==> src/rtl/learner_norm_unit.sv <==
`default_nettype none
// ============================================================================
// Module   : learner_norm_unit
// Purpose  : Perceptron learning datapath. N combinational learner lanes
//            produce updated sign-magnitude weights; a sequential engine
//            computes floor(sqrt(sum of squared weight magnitudes)) of a
//            weight vector captured at start.
// Revision : 1.0 - initial release
// ============================================================================
module learner_norm_unit #(
    parameter int N      = 20,
    parameter int W      = 9,
    parameter int NORM_W = 11
) (
    input  logic              clk,
    input  logic              rst_n,
    input  logic [N*W-1:0]    weights_in,
    input  logic [N-1:0]      neurons,
    input  logic              x_in,
    output logic [N*W-1:0]    wneu_out,
    input  logic              norm_start,
    output logic              norm_busy,
    output logic              norm_done,
    output logic [NORM_W-1:0] norm_out
);

    localparam int c_mag_w = W - 1;
    localparam int c_sq_w  = 2 * c_mag_w;
    // Radicand width is two bits per result bit; the sum of N squares of
    // 8-bit magnitudes stays below 2^21, so the top bit is always zero.
    localparam int c_acc_w = 2 * NORM_W;
    // Remainder carries two extra bits for the shift-in of each bit pair.
    localparam int c_rem_w = NORM_W + 3;
    localparam int c_idx_w = $clog2((N > NORM_W) ? N : NORM_W);

    localparam logic [1:0] c_IDLE = 2'd0;
    localparam logic [1:0] c_ACC  = 2'd1;
    localparam logic [1:0] c_SQRT = 2'd2;

    // ------------------------------------------------------------------
    // Learner lanes: saturating +/-1 update on the signed value, with the
    // result always re-encoded so that zero is emitted as +0.
    // ------------------------------------------------------------------
    localparam logic signed [W:0] c_one     = (W+1)'(1);
    localparam logic signed [W:0] c_mag_max = (W+1)'((1 << c_mag_w) - 1);

    for (genvar j = 0; j < N; j++) begin : g_lane
        logic        [W-1:0] w_old;
        logic signed [W:0]   w_val;
        logic signed [W:0]   w_delta;
        logic signed [W:0]   w_sum;
        logic signed [W:0]   w_sat;

        assign w_old   = weights_in[j*W +: W];
        assign w_val   = w_old[W-1] ? -$signed({2'b00, w_old[W-2:0]})
                                    :  $signed({2'b00, w_old[W-2:0]});
        assign w_delta = neurons[j] ? (x_in ? c_one : -c_one) : '0;
        assign w_sum   = w_val + w_delta;
        assign w_sat   = (w_sum > c_mag_max)  ? c_mag_max :
                         (w_sum < -c_mag_max) ? -c_mag_max : w_sum;
        assign wneu_out[j*W +: W] =
            {w_sat[W], c_mag_w'(w_sat[W] ? -w_sat : w_sat)};
    end

    // ------------------------------------------------------------------
    // Norm engine
    // ------------------------------------------------------------------
    logic [1:0]           r_state;
    logic [1:0]           w_state_next;
    logic [c_mag_w-1:0]   r_mag [N];
    logic [c_acc_w-1:0]   r_acc;
    logic [c_idx_w-1:0]   r_idx;
    logic [c_rem_w-1:0]   r_rem;
    logic [NORM_W-1:0]    r_root;
    logic [NORM_W-1:0]    r_norm;
    logic                 r_done;
    logic                 r_busy;

    logic [c_sq_w-1:0]    w_sq;
    logic [c_acc_w-1:0]   w_acc_sum;
    logic                 w_acc_last;
    logic                 w_sqrt_last;
    logic [c_rem_w-1:0]   w_rem_sh;
    logic [c_rem_w-1:0]   w_trial;
    logic                 w_ge;
    logic [c_rem_w-1:0]   w_rem_next;
    logic [NORM_W-1:0]    w_root_next;

    assign w_sq      = {{c_mag_w{1'b0}}, r_mag[r_idx]} * {{c_mag_w{1'b0}}, r_mag[r_idx]};
    assign w_acc_sum = r_acc + c_acc_w'(w_sq);
    assign w_acc_last  = (r_idx == c_idx_w'(N - 1));
    assign w_sqrt_last = (r_idx == '0);

    // Restoring square root step: bring down the next radicand bit pair and
    // try subtracting (4*root + 1).
    assign w_rem_sh    = (r_rem << 2) | c_rem_w'(r_acc[c_acc_w-1 -: 2]);
    assign w_trial     = c_rem_w'({r_root, 2'b01});
    assign w_ge        = (w_rem_sh >= w_trial);
    assign w_rem_next  = w_ge ? (w_rem_sh - w_trial) : w_rem_sh;
    assign w_root_next = {r_root[NORM_W-2:0], w_ge};

    // State register
    always_ff @(posedge clk) begin
        if (!rst_n) r_state <= c_IDLE;
        else        r_state <= w_state_next;
    end

    // Next-state logic; start is only honoured while idle
    always_comb begin
        w_state_next = r_state;
        case (r_state)
            c_IDLE:  if (norm_start)  w_state_next = c_ACC;
            c_ACC:   if (w_acc_last)  w_state_next = c_SQRT;
            c_SQRT:  if (w_sqrt_last) w_state_next = c_IDLE;
            default: w_state_next = c_IDLE;
        endcase
    end

    // Magnitude snapshot taken at start so weights_in may change mid-run
    always_ff @(posedge clk) begin
        if (r_state == c_IDLE && norm_start) begin
            for (int k = 0; k < N; k++) r_mag[k] <= weights_in[k*W +: c_mag_w];
        end
    end

    // Accumulate / square-root datapath and registered status outputs
    always_ff @(posedge clk) begin
        if (!rst_n) begin
            r_acc  <= '0;
            r_idx  <= '0;
            r_rem  <= '0;
            r_root <= '0;
            r_norm <= '0;
            r_done <= 1'b0;
            r_busy <= 1'b0;
        end else begin
            r_done <= 1'b0;
            r_busy <= (w_state_next != c_IDLE);
            case (r_state)
                c_IDLE: begin
                    if (norm_start) begin
                        r_acc <= '0;
                        r_idx <= '0;
                    end
                end
                c_ACC: begin
                    r_acc <= w_acc_sum;
                    if (w_acc_last) begin
                        r_idx  <= c_idx_w'(NORM_W - 1);
                        r_rem  <= '0;
                        r_root <= '0;
                    end else begin
                        r_idx <= r_idx + c_idx_w'(1);
                    end
                end
                c_SQRT: begin
                    r_acc  <= {r_acc[c_acc_w-3:0], 2'b00};
                    r_rem  <= w_rem_next;
                    r_root <= w_root_next;
                    r_idx  <= r_idx - c_idx_w'(1);
                    if (w_sqrt_last) begin
                        r_norm <= w_root_next;
                        r_done <= 1'b1;
                    end
                end
                default: ;
            endcase
        end
    end

    assign norm_busy = r_busy;
    assign norm_done = r_done;
    assign norm_out  = r_norm;

endmodule
`default_nettype wire

==> config.mk <==
export PLATFORM = ihp-sg13g2
export DESIGN_NAME = learner_norm_unit
export DESIGN_NICKNAME = d
export VERILOG_FILES = /design/src/rtl/learner_norm_unit.sv
export SDC_FILE = /design/constraint.sdc
export NUM_CORES = 1
export LEC_CHECK = 0
export BUFFER_PORTS_ARGS = -buffer_cell sg13g2_buf_2
export CORE_MARGIN = 18
export CORE_UTILIZATION = 49
export DETAILED_ROUTE_END_ITERATION = 12
export PLACE_DENSITY = 0.72
export SETUP_SLACK_MARGIN = 0.1
export SLEW_MARGIN = 5
export SYNTH_ARGS = -nofsm -noshare
export SYNTH_HDL_FRONTEND = slang
export SYNTH_SLANG_ARGS = --single-unit
==> constraint.sdc <==
create_clock -name clk -period 3.6 [get_ports clk]
set_clock_uncertainty 0.15 [all_clocks]
set_input_delay 0 -clock clk [delete_from_list [all_inputs] [get_ports clk]]
set_output_delay 0 -clock clk [all_outputs]
set_load 0.1 [all_outputs]
==> flow_metrics.env <==
export IMPL_status="finished with violations"
export IMPL_failed_checks="negative setup slack"
export IMPL_placed_cells=4643
export IMPL_place_gp_congestion=0.586
export IMPL_antenna_left=0
export IMPL_grt_max_degree=9
export IMPL_antenna_found_initial=2
export IMPL_portBuffers=396
export IMPL_setup_viol=13
export IMPL_crit_required_ps=3580
export IMPL_dr_pass1_iters=5
export IMPL_leakage_uw=3.01
export IMPL_cts_tree="built"
export IMPL_slew_headroom_pct=75.4
export IMPL_vias=30400
export IMPL_crit_path_max_fanout=8
export IMPL_synth_ff_type="dfrbpq_1"
export IMPL_cts_root_buf="buf_16"
export IMPL_dieArea_mm2=0.132
export IMPL_ios=397
export IMPL_p_per_area_mw_per_mm2=229
export IMPL_num_rows=86
export IMPL_yosys_top_cells_count="467 x buf_1, 460 x xnor2_1, 373 x nor2_1, 352 x o21ai_1, 321 x nand2_1"
export IMPL_dr_wl_metal3_um=53600
export IMPL_slowest_delay_ps=250
export IMPL_min_period_over_period_pct=110
export IMPL_rsz0062_at_grt="true"
export IMPL_synth_area_mm2=0.0527
export IMPL_clock_sinks=230
export IMPL_fin_nets=5203
export IMPL_clock_latency_ps=260
export IMPL_fillCellCount=5476
export IMPL_yosysSeqAreaShare_pct=21.4
export IMPL_critPathCaptureType="flip-flop"
export IMPL_synth_area_leaders="dfrbpq_1 21%, xnor2_1 13%, mux2_1 8.6%, buf_1 6.4%, o21ai_1 6.1%"
export IMPL_report_final_hold_viol_count=0
export IMPL_yosysUniqueCellTypes=40
export IMPL_cts_clk_slew_worst_paths_ps=30
export IMPL_wirelength_um=130000
export IMPL_synth_avg_cell_area_um2=12.6
export IMPL_via_per_inst=6.08
export IMPL_post_route_min_period_ps=3970
export IMPL_fp_dieW_um=364
export IMPL_fanout_violations=0
export IMPL_ys_warn_count=13
export IMPL_vdd_drop_max_v=0.0144
export IMPL_grt_overflow=0
export IMPL_coreArea_mm2=0.106
export IMPL_yosys_cell_count_top_type="buf_1"
export IMPL_tightest_slew_ps=618
export IMPL_hold_path_class="flip-flop to flip-flop"
export IMPL_cp_common_cell="buf_1"
export IMPL_wl_metal2_um=68100
export IMPL_synth_top_area_share_pct=21.4
export IMPL_drv_slew=0
export IMPL_critical_path_class="flip-flop to flip-flop"
export IMPL_cp_start_kind="flip-flop"
export IMPL_initial_utilization_pct=49.5
export IMPL_hold_slack_ps=144
export IMPL_taps=0
export IMPL_power_uw=15300
export IMPL_antenna_cells=0
export IMPL_synthCells=4186
export IMPL_fmax_ghz=0.252
export IMPL_utilization_pct=62.7
export IMPL_synth_top_area_cell="dfrbpq_1"
export IMPL_pre_cts_ws_ps=-164
export IMPL_post_drt_wl_per_cell_um=25.9
export IMPL_ys_ff_latch=230
export IMPL_fin_ws_ps=-373
export IMPL_dpl_hpwl_um=103000
export IMPL_clockBufferDepth=3
export IMPL_stdcell_count=5001
export IMPL_die_h_um=364
export IMPL_arrival_ps=3960
export IMPL_grt_pass1_vias=28500
export IMPL_cts_buffers=38
export IMPL_area_delta_synth_final_pct=26.7
export IMPL_initialDrtViolationCount=2255
export IMPL_drive_gt1_share_pct=12.3
export IMPL_wl_metal4_um=8010
export IMPL_slowest_stage="dfrbpq_2"
export IMPL_htree_levels=3
export IMPL_grt_use_total_pct=12.0
export IMPL_drc=0
export IMPL_grt_pass1_wl_um=193000
export IMPL_maxCapViolations=0
export IMPL_hold_path_startpoint="r_rem[11]"
## report_power, final
part | internal, uW | switching (uW) | total, uW
Combinational | 3920 | 4820 | 8750
Sequential | 3820 | 204 | 4020
Clock | 1660 | 831 | 2490
Total | 9400 | 5860 | 15300
## routing by layer
metal,GRT usage (%),vias to the layer above,part of all wire [%]
Metal3,17.9,1140,41
Metal1,-,15500,-
Metal5,0,-,0.022
Metal2,30.8,13800,52
Metal4,0.449,8,6.2
## cells by family after synthesis
family / synth area share [%]
buffers and inverters: 11.2
AO/OA/AOI/OAI: 16.2
other: 0.0138
flip-flops: 21.4
multiplexers: 11.1
AND/OR/NAND/NOR: 23.9
XOR/XNOR: 16.2
## area by class of cell
cell class | instances | area, um^2 | share of cell area, %
flip-flops and latches | 230 | 11300 | 16.9
inverters | 199 | 1100 | 1.64
tie cells | 230 | 1670 | 2.50
clock inverters | 1 | 7.26 | 0.0109
multi-input cells | 3189 | 35800 | 53.6
clock buffers | 41 | 1860 | 2.79
repair buffers | 1111 | 15000 | 22.5
## placed cells by master (no fill, tap or decap), types with 3 or more instances in the layout
cell type / synthesis / layout
nor3_1: 107 / 101
nand4_1: 38 / 38
buf_4: 29 / 8
nor3_2: 3 / 9
nor2_1: 373 / 361
nand3b_1: 27 / 27
inv_1: 197 / 193
o21ai_1: 352 / 352
and4_1: 6 / 6
a21oi_2: 3 / 14
tiehi: 1 / 230
a22oi_1: 122 / 122
or3_1: 20 / 20
nand2_1: 321 / 317
xor2_1: 128 / 128
xnor2_1: 460 / 460
and2_1: 74 / 72
a21oi_1: 272 / 261
nor2_2: 7 / 19
nand3_1: 84 / 84
nor4_2: 6 / 20
buf_16: 3 / 154
and3_1: 22 / 22
a221oi_1: 64 / 64
nor2b_1: 114 / 111
nor4_1: 40 / 26
dfrbpq_1: 230 / 229
dlygate4sd3_1: 0 / 162
or2_1: 77 / 76
inv_2: 2 / 6
or4_1: 10 / 10
buf_2: 49 / 334
buf_8: 19 / 33
nand2b_1: 124 / 124
nand2_2: 4 / 8
mux2_1: 250 / 250
mux4_1: 34 / 34
buf_1: 467 / 461
a21o_1: 45 / 45
nor2b_2: 0 / 3
## critical path, delay by kind of cell, from the launching register on
kind / cells / cell delay [ps]
buffers and inverters: 24 / 1920
XOR/XNOR: 3 / 390
AND/OR/NAND/NOR: 3 / 230
flip-flops: 1 / 250
multiplexers: 2 / 350
AO/OA/AOI/OAI: 4 / 540
## final timing paths
kind / to / slack, ps / cells past startpoint
max: r_acc[8] / -370 / 36
min: r_rem[11] / 140 / 2
max reg2reg: r_acc[8] / -370 / 36
min reg2reg: r_rem[11] / 140 / 2
## flip-flops by register name (all words and copies together) (netlist names), named ones only
signal	flops
norm_busy	1
r_acc	22
norm_done	1
r_state	2
r_mag	160
r_rem	12
norm_out	11
r_root	11
r_idx	5
## stage by stage
stage / instance area (um^2) / setup TNS, ps
floorplan: 54400 / 0
global placement: 60600 / 0
detailed placement: 60600 / -677
CTS: 65600 / -439
global route: 66800 / -5970
finish: 66800 / -2660
## what timing repair did
action                                  4_1_cts  5_1_grt
resized for setup                            24       65
hold buffers                                162        0
gates cloned                                  0        0
setup buffers                                48      106
endpoints found under the setup margin       11       85
hold endpoints to repair                    180        0
pin swaps                                    37       70
(Power assumes the default switching activity.)
